File: src/rtl/accum_alu_if.sv
// Operand/command and result/flag bundle between the operand bus and accum_alu.
// The master drives commands; the slave (accum_alu) returns the accumulator and flags.
interface accum_alu_if #(
  parameter int WIDTH = 4
);
  logic [WIDTH-1:0] A;
  logic             Cin;
  logic [3:0]       Mode;
  logic             Start;
  logic [WIDTH-1:0] Y;
  logic [WIDTH-1:0] Hi;
  logic             CBF;
  logic             Of;
  logic             Zf;
  logic             Busy;
  logic             Done;

  modport master (
    output A, Cin, Mode, Start,
    input  Y, Hi, CBF, Of, Zf, Busy, Done
  );

  modport slave (
    input  A, Cin, Mode, Start,
    output Y, Hi, CBF, Of, Zf, Busy, Done
  );
endinterface

File: src/rtl/accum_alu.sv
// Parametrised accumulator ALU/shifter with flags and a multi-cycle shift-add MUL.
// All state updates happen on the falling edge of Clk.
module accum_alu #(
  parameter int WIDTH = 4,
  parameter int CNTW  = 3
) (
  input logic        Clk,
  input logic        nReset,
  accum_alu_if.slave bus
);

  typedef enum logic {IDLE, RUN} state_t;

  localparam logic [3:0] M_NOP = 4'd0,  M_LOAD = 4'd1,  M_ADD = 4'd2,  M_ADC = 4'd3;
  localparam logic [3:0] M_SUB = 4'd4,  M_SBB  = 4'd5,  M_AND = 4'd6,  M_OR  = 4'd7;
  localparam logic [3:0] M_XOR = 4'd8,  M_NOT  = 4'd9,  M_SHL = 4'd10, M_SHR = 4'd11;
  localparam logic [3:0] M_ASR = 4'd12, M_ROL  = 4'd13, M_ROR = 4'd14, M_MUL = 4'd15;

  state_t           state_p0;
  logic [WIDTH-1:0] y_p0, hi_p0;
  logic             cbf_p0, of_p0, zf_p0, busy_p0, done_p0;
  logic [CNTW-1:0]  cnt_p0;
  logic [WIDTH-1:0] mcand_p0, mplier_p0, part_p0;

  logic [WIDTH-1:0] res;
  logic             cbf_n, of_n;
  logic [WIDTH:0]   mul_sum;
  logic [WIDTH-1:0] mul_lo, mul_hi;

  // Returns {carry, overflow, sum} of acc + a + cin.
  function automatic logic [WIDTH+1:0] add_f(input logic [WIDTH-1:0] acc,
                                             input logic [WIDTH-1:0] a,
                                             input logic             cin);
    logic [WIDTH:0] s;
    logic           ovf;
    s   = {1'b0, acc} + {1'b0, a} + {{WIDTH{1'b0}}, cin};
    ovf = (acc[WIDTH-1] == a[WIDTH-1]) && (s[WIDTH-1] != acc[WIDTH-1]);
    return {s[WIDTH], ovf, s[WIDTH-1:0]};
  endfunction

  // Returns {borrow, overflow, difference} of acc - a - bin.
  function automatic logic [WIDTH+1:0] sub_f(input logic [WIDTH-1:0] acc,
                                             input logic [WIDTH-1:0] a,
                                             input logic             bin);
    logic [WIDTH:0] d;
    logic           ovf;
    d   = {1'b0, acc} - {1'b0, a} - {{WIDTH{1'b0}}, bin};
    ovf = (acc[WIDTH-1] != a[WIDTH-1]) && (d[WIDTH-1] != acc[WIDTH-1]);
    return {d[WIDTH], ovf, d[WIDTH-1:0]};
  endfunction

  always_comb begin
    res   = y_p0;
    cbf_n = cbf_p0;
    of_n  = 1'b0;
    case (bus.Mode)
      M_LOAD: res = bus.A;
      M_ADD:  {cbf_n, of_n, res} = add_f(y_p0, bus.A, 1'b0);
      M_ADC:  {cbf_n, of_n, res} = add_f(y_p0, bus.A, bus.Cin);
      M_SUB:  {cbf_n, of_n, res} = sub_f(y_p0, bus.A, 1'b0);
      M_SBB:  {cbf_n, of_n, res} = sub_f(y_p0, bus.A, bus.Cin);
      M_AND:  res = y_p0 & bus.A;
      M_OR:   res = y_p0 | bus.A;
      M_XOR:  res = y_p0 ^ bus.A;
      M_NOT:  res = ~y_p0;
      M_SHL:  begin res = {y_p0[WIDTH-2:0], 1'b0};          cbf_n = y_p0[WIDTH-1]; end
      M_SHR:  begin res = {1'b0, y_p0[WIDTH-1:1]};          cbf_n = y_p0[0];       end
      M_ASR:  begin res = {y_p0[WIDTH-1], y_p0[WIDTH-1:1]}; cbf_n = y_p0[0];       end
      M_ROL:  begin res = {y_p0[WIDTH-2:0], cbf_p0};        cbf_n = y_p0[WIDTH-1]; end
      M_ROR:  begin res = {cbf_p0, y_p0[WIDTH-1:1]};        cbf_n = y_p0[0];       end
      default: ;
    endcase
  end

  // One shift-add step: add multiplicand into the upper half, then shift the pair right.
  assign mul_sum = {1'b0, part_p0} + (mplier_p0[0] ? {1'b0, mcand_p0} : '0);
  assign mul_hi  = mul_sum[WIDTH:1];
  assign mul_lo  = {mul_sum[0], mplier_p0[WIDTH-1:1]};

  // Stage p0: multiplier datapath registers (no reset; qualified by state).
  always_ff @(negedge Clk) begin
    if (state_p0 == IDLE) begin
      if (bus.Start && bus.Mode == M_MUL) begin
        mcand_p0  <= bus.A;
        mplier_p0 <= y_p0;
        part_p0   <= '0;
      end
    end else begin
      part_p0   <= mul_hi;
      mplier_p0 <= mul_lo;
    end
  end

  // Stage p0: architectural state, flags and MUL control.
  always_ff @(negedge Clk or negedge nReset) begin
    if (!nReset) begin
      state_p0 <= IDLE;
      y_p0     <= '0;
      hi_p0    <= '0;
      cbf_p0   <= 1'b0;
      of_p0    <= 1'b0;
      zf_p0    <= 1'b1;
      busy_p0  <= 1'b0;
      done_p0  <= 1'b0;
      cnt_p0   <= '0;
    end else begin
      done_p0 <= 1'b0;
      case (state_p0)
        IDLE: begin
          if (bus.Start) begin
            if (bus.Mode == M_MUL) begin
              state_p0 <= RUN;
              busy_p0  <= 1'b1;
              cnt_p0   <= CNTW'(WIDTH);
            end else begin
              done_p0 <= 1'b1;
              if (bus.Mode != M_NOP) begin
                y_p0   <= res;
                cbf_p0 <= cbf_n;
                of_p0  <= of_n;
                zf_p0  <= (res == '0);
              end
            end
          end
        end
        RUN: begin
          cnt_p0 <= cnt_p0 - CNTW'(1);
          if (cnt_p0 == CNTW'(1)) begin
            y_p0     <= mul_lo;
            hi_p0    <= mul_hi;
            of_p0    <= (mul_hi != '0);
            zf_p0    <= (mul_lo == '0);
            busy_p0  <= 1'b0;
            done_p0  <= 1'b1;
            state_p0 <= IDLE;
          end
        end
        default: state_p0 <= IDLE;
      endcase
    end
  end

  assign bus.Y    = y_p0;
  assign bus.Hi   = hi_p0;
  assign bus.CBF  = cbf_p0;
  assign bus.Of   = of_p0;
  assign bus.Zf   = zf_p0;
  assign bus.Busy = busy_p0;
  assign bus.Done = done_p0;

endmodule

File: src/flat_wrapper.sv
// flat-port wrapper written by rule: the top's interface ports become plain ports
module accum_alu_flat 
#(
  parameter int WIDTH = 4,
  parameter int CNTW  = 3
)
  (Clk, nReset, bus_A, bus_Cin, bus_Mode, bus_Start, bus_Y, bus_Hi, bus_CBF, bus_Of, bus_Zf, bus_Busy, bus_Done);
  accum_alu_if #(.WIDTH(WIDTH)) bus_i ();
  input logic Clk;
  input logic nReset;
  input wire logic [$bits(bus_i.A)-1:0] bus_A;
  input wire logic [$bits(bus_i.Cin)-1:0] bus_Cin;
  input wire logic [$bits(bus_i.Mode)-1:0] bus_Mode;
  input wire logic [$bits(bus_i.Start)-1:0] bus_Start;
  output wire logic [$bits(bus_i.Y)-1:0] bus_Y;
  output wire logic [$bits(bus_i.Hi)-1:0] bus_Hi;
  output wire logic [$bits(bus_i.CBF)-1:0] bus_CBF;
  output wire logic [$bits(bus_i.Of)-1:0] bus_Of;
  output wire logic [$bits(bus_i.Zf)-1:0] bus_Zf;
  output wire logic [$bits(bus_i.Busy)-1:0] bus_Busy;
  output wire logic [$bits(bus_i.Done)-1:0] bus_Done;
  assign bus_i.A = bus_A;
  assign bus_i.Cin = bus_Cin;
  assign bus_i.Mode = bus_Mode;
  assign bus_i.Start = bus_Start;
  assign bus_Y = bus_i.Y;
  assign bus_Hi = bus_i.Hi;
  assign bus_CBF = bus_i.CBF;
  assign bus_Of = bus_i.Of;
  assign bus_Zf = bus_i.Zf;
  assign bus_Busy = bus_i.Busy;
  assign bus_Done = bus_i.Done;
  accum_alu #(.WIDTH(WIDTH), .CNTW(CNTW)) u_core (.Clk(Clk), .nReset(nReset), .bus(bus_i));
endmodule
File: config.mk
export PLATFORM = ihp-sg13g2
export DESIGN_NAME = accum_alu_flat
export DESIGN_NICKNAME = d
export VERILOG_FILES = /design/src/rtl/accum_alu_if.sv /design/src/rtl/accum_alu.sv /design/src/flat_wrapper.sv
export SDC_FILE = /design/constraint.sdc
export NUM_CORES = 1
export LEC_CHECK = 0
export ABC_CLOCK_PERIOD_IN_PS = 1200
export BUFFER_PORTS_ARGS = -buffer_cell sg13g2_buf_4
export CAP_MARGIN = 20
export CORE_MARGIN = 25
export CORE_UTILIZATION = 56
export DETAILED_ROUTE_END_ITERATION = 6
export GPL_ROUTABILITY_DRIVEN = 0
export PLACE_DENSITY = 0.82
export SKIP_CTS_REPAIR_TIMING = 1
export SLEW_MARGIN = 10
export SYNTH_ARGS = -nofsm -noshare
export SYNTH_HDL_FRONTEND = slang
export SYNTH_SLANG_ARGS = --single-unit
File: constraint.sdc
create_clock -name Clk -period 1.2 [get_ports Clk]
set_input_delay 0.06 -clock Clk [delete_from_list [all_inputs] [get_ports Clk]]
set_output_delay 0.06 -clock Clk [all_outputs]
set_load 0.02 [all_outputs]
# == Yosys cells after proc, flatten, opt, wreduce, memory -nomap -nowiden ==
# Cells that the tools add are included.
# classes
addsub,6
n_eq_ne,27
n_mux,38
bitwise,6
reduce_logical,19
# ops
cell,n
one-hot mux 4 bit (14 select lines),1
2-to-1 mux 4 bit,9
equality test 4 bit (second input constant),8
2-to-1 mux 1 bit,17
equality test 4 x 3 -> 1 bit (second input constant),4
inequality test 2 bit (second input constant),5
one-hot mux 1 bit (2 select lines),5
equality test 4 x 2 -> 1 bit (second input constant),2
zero test 4 bit,2
one-hot mux 4 bit (2 select lines),1
nonzero test 4 bit,2
2-to-1 mux 3 bit,2
one-hot mux 1 bit (6 select lines),1
one-hot mux 3 bit (2 select lines),1
AND reduction 2 bit,3
nonzero test 6 bit,1
adder 4 x 4 -> 5 bit,1
adder 4 x 5 -> 5 bit,1
adder 5 x 1 -> 5 bit,1
logical AND 1 bit,5
inequality test 1 bit,5
AND reduction 5 bit,1
subtractor 4 x 4 -> 5 bit,1
subtractor 5 x 1 -> 5 bit,1
15 further kinds,16
# totals
regBits,29
in_bits,12
output_inout_bits,13
wordCells,108

# == Depth between registers and ports, before layout ==
# Gate-level depths: netlist of run 1.
# logic_depth
word_depth,9
mapped_depth,10
mapped_depth_nobuf,7

==> flow_summary.json, run 1 <==
{
  "fanout_violations": 0,
  "grt_antenna_before_repair": 0,
  "hold_violations": 0,
  "max-slew-margin-rel_pct": 87.6,
  "drtIter0Drc": 684,
  "clock_tree.root_cell": "sg13g2_buf_4",
  "final-max-slew-violation-count": 0,
  "worstPathCellList": "buf_8 -> xnor2_1 -> buf_2 -> nor3_1 -> or4_1 -> a221oi_1 -> o21ai_1 -> nor4_2 -> a21oi_1",
  "timing.hold.worst.class": "register to register",
  "crit_required_ns": 0.69,
  "first_global_vias": 3392,
  "grt_util_all_layers_pct": 8.57,
  "synth_top_cell_by_area": "sg13g2_dfrbpq_1",
  "metal2Wirelength_um": 7700,
  "max-vdd-ir-drop_uv": 11700,
  "metal4_wirelength_from_detailed_routing_um": 3530,
  "grt_pass1_wl_um": 21300,
  "synth_seq_area_share_pct": 28.1,
  "max_stage_delay_ns": 0.30,
  "tapcell.inserted": 0,
  "worstMarginPinSlew_ns": 0.311,
  "clk-insertion-delay-late_ns": 0.24,
  "clkSlewWorstSetupHoldPaths_ns": 0.03,
  "setup.worst_path.end_class": "register",
  "setup_violations": 30,
  "cell_area_power_density_nw_per_um2": 861,
  "finalNetCount": 607,
  "synth.area.top_cells": "sg13g2_dfrbpq_1, sg13g2_o21ai_1, sg13g2_mux2_1",
  "fin_worst_hold_slack_ns": 0.334,
  "regToRegStartpoint": "u_core.bus.Y[0]$_DFFE_NN0P_",
  "run_status": "complete, but fails checks",
  "highest_layer": "Metal5",
  "power_mw": 6.51,
  "die_y_um": 145,
  "ctsHtreeMaxLevel": 3,
  "via_count_of_the_routed_design": 4225,
  "tritoncts.num_buffers": 9,
  "postLayoutSetupSlackWorst_ns": -0.657,
  "detail_route.vias_per_cell": 7.09,
  "drtPass1Iterations": 5,
  "route.antenna.remaining_nets": 0,
  "violations": "setup timing",
  "hold_path_depth": 1,
  "cp.buffers_inverters": 2,
  "post_syn_area_um2": 5060,
  "post-synth-top-area-fraction_pct": 28.1,
  "synth.ff_latch_count": 29,
  "worst_path_max_delay_cell": "sg13g2_a221oi_1",
  "fp.dieArea_um2": 21000,
  "num_antenna_cells": 0,
  "layout-drive-gt1-share_pct": 24.0,
  "initial_utilization_pct": 59.0,
  "holdCritStartpoint": "u_core.bus.Hi[2]$_DFFE_NN0P_",
  "grt_overflow": 0,
  "synth.lib_cells_used.distinct": 39,
  "maximum_buffer_depth_of_the_clock_tree": 2,
  "r2r_setup_slack_ns": -0.49,
  "min_delay_worst_endpoint": "u_core.bus.Hi[2]$_DFFE_NN0P_",
  "cp-start-kind": "input port",
  "pin_count": 25,
  "r2r.worst_path.cells": 9,
  "syn_to_final_growth_pct": 49.4,
  "p_leak_nw": 152,
  "fillerInstances": 235,
  "detailroute.wirelength.metal3_um": 6730,
  "wl_per_cell_um": 30.3,
  "clkSinkCount": 29,
  "worst-endpoint-arrival_ns": 1.34,
  "crit_path_max_fanout": 5,
  "avg_inst_size_synth_um2": 13.3,
  "drt_drc_violations_left": 0,
  "routed_wl_um": 18100,
  "worstSetupPathType": "input port to register",
  "grt_setup_unrepaired": "true",
  "floorplan.die.width_um": 145,
  "placeableCoreArea_um2": 8580,
  "place.port_buffers": 24,
  "timing.clock.skew_ns": 0.0265,
  "critPathTopFamily": "compound AO/OA/AOI/OAI gates",
  "num_rows": 24,
  "grt_start_max_net_pins": 9,
  "post-dp-hpwl_um": 10000,
  "syn_inst": 381,
  "cap_violations": 0,
  "worstReg2RegEnd": "u_core.bus.Zf$_DFFE_NN1P_",
  "tritoncts": "built",
  "synth.yosys.warnings": 1
}
sequential cells by signal (all words and copies together) (netlist names), 3 cells and up:
signal / flops
u_core.bus.Hi: 4
u_core.bus.Y: 4
u_core.cnt_p0: 3
u_core.mcand_p0: 4
u_core.mplier_p0: 4
u_core.part_p0: 4
cells in the mapped netlist (all sizes together):
master,n
a21oi,20
nor2b,17
xnor2,13
tiehi,1
nand2b,16
nor3,11
mux2,17
nand2,38
nand3,19
nand3b,3
or2,7
a22oi,9
o21ai,45
and3,4
inv,20
a221oi,9
or4,2
and2,11
dfrbpq,29
a21o,8
and4,2
nor4,6
nand4,9
buf,26
nor2,32
or3,3
xor2,4
metal layers:
layer | track usage (%) | vias up
Metal4 | 0.533 | 18
Metal5 | 0 | -
Metal1 | - | 1778
Metal2 | 22.6 | 1911
Metal3 | 12.4 | 518
through the flow:
step | setup slack, ns | TNS (ns) | utilization (%) | cells | area [um2]
2_1_floorplan | -0.493 | -6.79 | - | 392 | 5290
3_3_place_gp | -0.642 | -12.08 | 73.0 | 530 | 6260
3_5_place_dp | -0.679 | -12.70 | 73.0 | 530 | 6260
4_1_cts | -0.452 | -8.19 | 76.5 | 570 | 6560
5_1_grt | -0.695 | -9.18 | 88.1 | 596 | 7560
6_report | -0.657 | -8.24 | 88.1 | 596 | 7560
layout make-up:
class / count / area, um2 / share of cell area, %
inverter: 19 / 120 / 1.58
timing repair buffer: 190 / 2330 / 30.8
sequential: 29 / 1440 / 19.0
clock buffer: 9 / 131 / 1.73
clock inverter: 32 / 174 / 2.30
multi-input combinational: 305 / 3280 / 43.4
tie: 12 / 87.1 / 1.15
report_power, final:
part           internal (mW)  switching (mW)
Sequential              1.90           0.315
Clock                  0.360           0.486
Combinational           1.61            1.83
kinds of logic after synthesis:
logic type             synth area share (%)
flip-flops                             28.1
multiplexers                           6.13
other                                 0.143
AND/OR/NAND/NOR                        32.2
buffers and inverters                  10.4
XOR/XNOR                               4.88
AO/OA/AOI/OAI                          18.2
layout by cell type, fill, tap and decap left out, types with 13 or more instances in the layout:
cell and instances:
sg13g2_buf_1 121, sg13g2_inv_1 46, sg13g2_o21ai_1 45, sg13g2_buf_8 29
sg13g2_nand2_1 28, sg13g2_nor2_1 25, sg13g2_buf_2 23, sg13g2_nand3_1 19
sg13g2_dfrbpq_1 19, sg13g2_mux2_1 16, sg13g2_buf_4 16, sg13g2_a21oi_1 14
sg13g2_xnor2_1 13, sg13g2_nand2b_1 13
how the worst max path moves through the flow:
stage / startpoint / end / slack (ns) / depth (start not counted)
after floorplan: bus_A[2] / u_core.bus.Zf$_DFFE_NN1P_ / -0.49 / 8
after global placement: bus_Mode[1] / u_core.bus.Zf$_DFFE_NN1P_ / -0.64 / 9
after detailed placement: bus_A[0] / u_core.bus.Zf$_DFFE_NN1P_ / -0.68 / 8
after CTS: bus_Mode[0] / u_core.bus.Y[2]$_DFFE_NN0P_ / -0.45 / 9
after global routing: bus_Mode[3] / u_core.bus.Zf$_DFFE_NN1P_ / -0.70 / 10
final: bus_A[0] / u_core.bus.Zf$_DFFE_NN1P_ / -0.66 / 9
No activity file was read; power rests on OpenSTA's default activity.
==> run 2, diff against run 1 <==
ABC_AREA = 1   (was not set)
CORE_UTILIZATION = 54   (was 56)
PLACE_DENSITY = 0.81   (was 0.82)
==> flow_summary.json, run 2 <==
{
  "grt_util_all_layers_pct": 8.15,
  "placeableCoreArea_um2": 7220,
  "pin_count": 25,
  "synth.lib_cells_used.distinct": 31,
  "worstMarginPinSlew_ns": 0.255,
  "clock_tree.root_cell": "sg13g2_buf_4",
  "via_count_of_the_routed_design": 3578,
  "cp.buffers_inverters": 3,
  "worstSetupPathType": "input port to register",
  "routed_wl_um": 15000,
  "final_core_utilization_pct": 90.5,
  "num_rows": 22,
  "synth_top_cell_by_area": "sg13g2_dfrbpq_1",
  "post-synth-top-area-fraction_pct": 34.3,
  "place_ws_ns": -0.718,
  "power_mw": 6.44,
  "run_status": "complete, but fails checks",
  "ctsHtreeMaxLevel": 3,
  "grt_setup_unrepaired": "true",
  "timing.clock.skew_ns": 0.0244,
  "clkSlewWorstSetupHoldPaths_ns": 0.04,
  "tapcell.inserted": 0,
  "die_y_um": 138,
  "finalNetCount": 587,
  "crit_required_ns": 0.70,
  "clkSinkCount": 29,
  "synth_most_common_cell": "sg13g2_nand2_1",
  "tritoncts": "built",
  "setup.worst_path.end_class": "register",
  "postSynth.topFlopCell": "sg13g2_dfrbpq_1",
  "violations": "setup timing",
  "fillerInstances": 184,
  "fp.dieArea_um2": 18900,
  "fin_tns_setup_ns": -6.87,
  "worstPathCellList": "buf_16 -> nand2_2 -> o21ai_1 -> buf_1 -> xnor2_1 -> nand2_2 -> inv_2 -> nand2_2 -> nand3_1 -> and2_1 -> nand2_2 -> nand2b_1 -> nand2_1 -> nand2_1",
  "layout.cells.most_common": "sg13g2_buf_1",
  "layoutNonFillerInstCount": 576,
  "first_global_vias": 2839,
  "grt_start_max_net_pins": 9,
  "max_stage_delay_ns": 0.20,
  "postLayoutSetupSlackWorst_ns": -0.681,
  "syn_inst": 351,
  "fin_worst_hold_slack_ns": 0.312,
  "grt_pass1_wl_um": 18000,
  "post_syn_area_um2": 4140,
  "max-slew-margin-rel_pct": 89.8,
  "place.port_buffers": 24,
  "drt_drc_violations_left": 0,
  "layout-drive-gt1-share_pct": 23.4,
  "placed_cell_area_um2": 5480,
  "mostFrequentLayoutCells": "sg13g2_buf_1, sg13g2_inv_1, sg13g2_nand2_1",
  "crit_path_max_fanout": 3,
  "cpMostUsedCell": "sg13g2_nand2_2",
  "fanout_violations": 0,
  "grt_overflow": 0,
  "synth.ff_latch_count": 29,
  "final-max-slew-violation-count": 0,
  "initial_utilization_pct": 57.4,
  "worst-endpoint-arrival_ns": 1.38,
  "cell_area_power_density_nw_per_um2": 985,
  "drtPass1Iterations": 5,
  "route.antenna.remaining_nets": 0,
  "floorplan.die.width_um": 138,
  "drtIter0Drc": 438,
  "clk-insertion-delay-late_ns": 0.23,
  "synth.area.top_cells": "sg13g2_dfrbpq_1, sg13g2_nand2_1, sg13g2_nor2_1",
  "wl_per_cell_um": 26.1,
  "setup_violations": 31,
  "critPathTopFamily": "simple AND/OR/NAND/NOR gates",
  "synth.cells.most_frequent": "sg13g2_nand2_1, sg13g2_inv_1, sg13g2_nor2_1",
  "timing.hold.worst.class": "register to register",
  "hold_violations": 0,
  "cp-start-kind": "input port",
  "post-dp-hpwl_um": 8590,
  "worst_path_max_delay_cell": "sg13g2_o21ai_1",
  "final_cell_area_um2": 6540,
  "max-vdd-ir-drop_uv": 8990,
  "cap_violations": 0,
  "synth_seq_area_share_pct": 34.3,
  "num_antenna_cells": 0,
  "avg_inst_size_synth_um2": 11.8,
  "maximum_buffer_depth_of_the_clock_tree": 2,
  "p_leak_nw": 117,
  "tritoncts.num_buffers": 9,
  "grt_antenna_before_repair": 0,
  "detail_route.vias_per_cell": 6.21,
  "synth.yosys.warnings": 1,
  "r2r_setup_slack_ns": -0.41,
  "syn_to_final_growth_pct": 57.7,
  "place.detailed.instances": 506
}
## run 2: worst register-to-register path: stages (launching register included)
cell	delay (ns)
sg13g2_dfrbpq_2	0.21
sg13g2_nand2_2	0.08
sg13g2_o21ai_1	0.20
sg13g2_buf_1	0.13
sg13g2_xnor2_1	0.15
sg13g2_nand2_2	0.10
sg13g2_inv_2	0.07
sg13g2_nand2_2	0.07
sg13g2_nand3_1	0.09
sg13g2_and2_1	0.13
sg13g2_nand2_2	0.08
sg13g2_nand2b_1	0.11
sg13g2_nand2_1	0.04
sg13g2_nand2_1	0.05
## run 2: worst paths after layout
kind	start	end	cells past startpoint
worst max-delay path	bus_A[0]	u_core.bus.Zf$_DFFE_NN1P_	14
worst min register to register	u_core.bus.Hi[2]$_DFFE_NN0P_	u_core.bus.Hi[2]$_DFFE_NN0P_	2
min in group asynchronous	nReset	u_core.bus.Busy$_DFFE_NN0P_	1
worst min-delay path	u_core.bus.Hi[2]$_DFFE_NN0P_	u_core.bus.Hi[2]$_DFFE_NN0P_	2
worst max register to register	u_core.bus.Y[0]$_DFFE_NN0P_	u_core.bus.Zf$_DFFE_NN1P_	13
max in group asynchronous	nReset	u_core.bus.Y[0]$_DFFE_NN0P_	2
## run 2: final cells by class
cell class	instances	area [um2]	area share (%)
timing repair buffer	178	1850	28.3
sequential	29	1440	22.0
clock buffer	9	131	2.00
multi-input combinational	264	2530	38.8
clock inverter	32	174	2.67
inverter	52	319	4.89
tie	12	87.1	1.33
## run 2: kinds of logic (layout without fill, tap and decap cells)
logic type / count (synthesis) / after routing / synth area share (%)
other: 1 / 12 / 0.175
XOR/XNOR: 8 / 8 / 2.80
multiplexers: 3 / 3 / 1.31
AND/OR/NAND/NOR: 200 / 200 / 40.4
flip-flops: 29 / 29 / 34.3
AO/OA/AOI/OAI: 53 / 53 / 12.3
buffers and inverters: 57 / 271 / 8.76
## run 2: power breakdown
group	internal [mW]	switching [mW]	total, mW
Clock	0.359	0.451	0.810
Sequential	1.95	0.287	2.24
Combinational	1.57	1.82	3.39
Total	3.88	2.56	6.44
## run 2: routing by layer
metal,up-vias,global-route usage [%],routed length [um]
Metal5,-,0,88
Metal1,1594,-,-
Metal4,15,0.423,2770
Metal2,1575,21.2,6710
Metal3,394,12.0,5470
==> run 3, diff against run 2 <==
PLACE_DENSITY = not set   (was 0.81)
PLACE_DENSITY_LB_ADDON = 0.12   (was not set)
==> flow_summary.json, run 3 (synthesized netlist as in run 2, its figures left out) <==
{
  "run_status": "complete, but fails checks",
  "violations": "setup timing",
  "num_rows": 22,
  "final-max-slew-violation-count": 0,
  "fanout_violations": 0,
  "hold_violations": 0,
  "clock_tree.root_cell": "sg13g2_buf_4",
  "floorplan.die.width_um": 138,
  "worstMarginPinSlew_ns": 0.217,
  "metal2Wirelength_um": 5860,
  "max-slew-margin-rel_pct": 91.3,
  "metal4_wirelength_from_detailed_routing_um": 1260,
  "cap_violations": 0,
  "wl_per_cell_um": 22.1,
  "cp-start-kind": "input port",
  "clkSinkCount": 29,
  "setup.worst_path.end_class": "register",
  "worstPathCellList": "buf_16 -> inv_1 -> nand2_2 -> inv_1 -> nand2_1 -> o21ai_1 -> inv_1 -> nor2_1 -> nor4_1 -> and2_1 -> nand2_2 -> nand2b_1 -> nand2_1 -> nand2_1",
  "grt_util_all_layers_pct": 7.31,
  "worst_path_max_delay_cell": "sg13g2_nor4_1",
  "timing.hold.worst.class": "register to register",
  "max_stage_delay_ns": 0.23,
  "tritoncts.num_buffers": 9,
  "pin_count": 25,
  "routed_wl_um": 12300,
  "tapcell.inserted": 0,
  "fp.dieArea_um2": 18900,
  "worst-endpoint-arrival_ns": 1.20,
  "timing.clock.skew_ns": 0.0307,
  "place.port_buffers": 24,
  "syn_to_final_growth_pct": 54.0,
  "clk-insertion-delay-late_ns": 0.23,
  "mostFrequentLayoutCells": "sg13g2_buf_1, sg13g2_inv_1, sg13g2_nand2_1",
  "finalNetCount": 569,
  "detailroute.wirelength.metal3_um": 5190,
  "crit_path_max_fanout": 4,
  "maximum_buffer_depth_of_the_clock_tree": 2,
  "tritoncts": "built",
  "post-dp-hpwl_um": 7990,
  "p_leak_nw": 114,
  "place.detailed.instances": 504,
  "ctsHtreeMaxLevel": 3,
  "cp.buffers_inverters": 4,
  "layout-drive-gt1-share_pct": 24.9,
  "via_count_of_the_routed_design": 3233,
  "detail_route.vias_per_cell": 5.79,
  "initial_utilization_pct": 57.4,
  "grt_pass1_wl_um": 16500,
  "worstSetupPathType": "input port to register",
  "clkSlewWorstSetupHoldPaths_ns": 0.04,
  "postLayoutSetupSlackWorst_ns": -0.497,
  "layoutNonFillerInstCount": 558,
  "final_core_utilization_pct": 88.3,
  "setup_violations": 28,
  "placeableCoreArea_um2": 7220,
  "drtPass1Iterations": 5,
  "first_global_vias": 2876,
  "cell_area_power_density_nw_per_um2": 957,
  "max-vdd-ir-drop_uv": 17700,
  "grt_setup_unrepaired": "true",
  "die_y_um": 138,
  "drtIter0Drc": 417,
  "power_mw": 6.11,
  "grt_start_max_net_pins": 9,
  "num_antenna_cells": 0,
  "drt_drc_violations_left": 0,
  "crit_required_ns": 0.70,
  "grt_overflow": 0,
  "route.antenna.remaining_nets": 0,
  "critPathTopFamily": "simple AND/OR/NAND/NOR gates",
  "layout.cells.most_common": "sg13g2_buf_1",
  "grt_antenna_before_repair": 0
}
run 3: changes by cell type in the layout (fill, tap and decap cells not counted), sizes merged:
cell and change:
buf -18
run 3: final timing paths:
check,to,startpoint,cells past startpoint,slack (ns)
min in group asynchronous,u_core.bus.Busy$_DFFE_NN0P_,nReset,1,0.63
setup / recovery,u_core.bus.Zf$_DFFE_NN1P_,bus_Mode[1],14,-0.50
hold reg to reg,u_core.bus.Of$_DFFE_NN0P_,u_core.bus.Of$_DFFE_NN0P_,2,0.30
max in group asynchronous,u_core.bus.Y[0]$_DFFE_NN0P_,nReset,2,0.36
hold / removal,u_core.bus.Of$_DFFE_NN0P_,u_core.bus.Of$_DFFE_NN0P_,2,0.30
setup reg to reg,u_core.bus.Y[3]$_DFFE_NN0P_,u_core.bus.Y[1]$_DFFE_NN0P_,13,-0.30
run 3: per-stage QoR:
stage	cell area (um2)	setup TNS [ns]	setup WS (ns)	hold slack (ns)
final	6380	-6.59	-0.497	0.299
after detailed placement	5480	-10.10	-0.688	0.287
after floorplan	4300	-3.74	-0.452	0.271
after global placement	5480	-9.74	-0.657	0.287
after CTS	5780	-5.58	-0.478	0.298
after global routing	6380	-8.51	-0.585	0.316
run 3: final cells by class:
type,count,area (um2)
repair buffers,160,1700
flip-flops and latches,29,1440
clock inverters,32,174
tie cells,12,87.1
clock buffers,9,131
multi-input cells,264,2540
fillers,244,842
inverters,52,310
run 3: per-layer routing:
layer / vias to the layer above / GRT usage, % / share of wire (%)
Metal5: - / 0 / 0.016
Metal4: 2 / 0.141 / 10
Metal3: 217 / 12.2 / 42
Metal2: 1450 / 17.4 / 48
Metal1: 1564 / - / -
run 3: power by group:
group / switching [mW] / internal (mW)
Clock: 0.446 / 0.359
Sequential: 0.275 / 1.95
Combinational: 1.60 / 1.48
Total: 2.32 / 3.79
run 3: worst min-delay path, cell delays in order, from the launching register on:
cell	delay, ns
sg13g2_dfrbpq_1	0.18
sg13g2_nand2_1	0.04
sg13g2_nand2_1	0.04
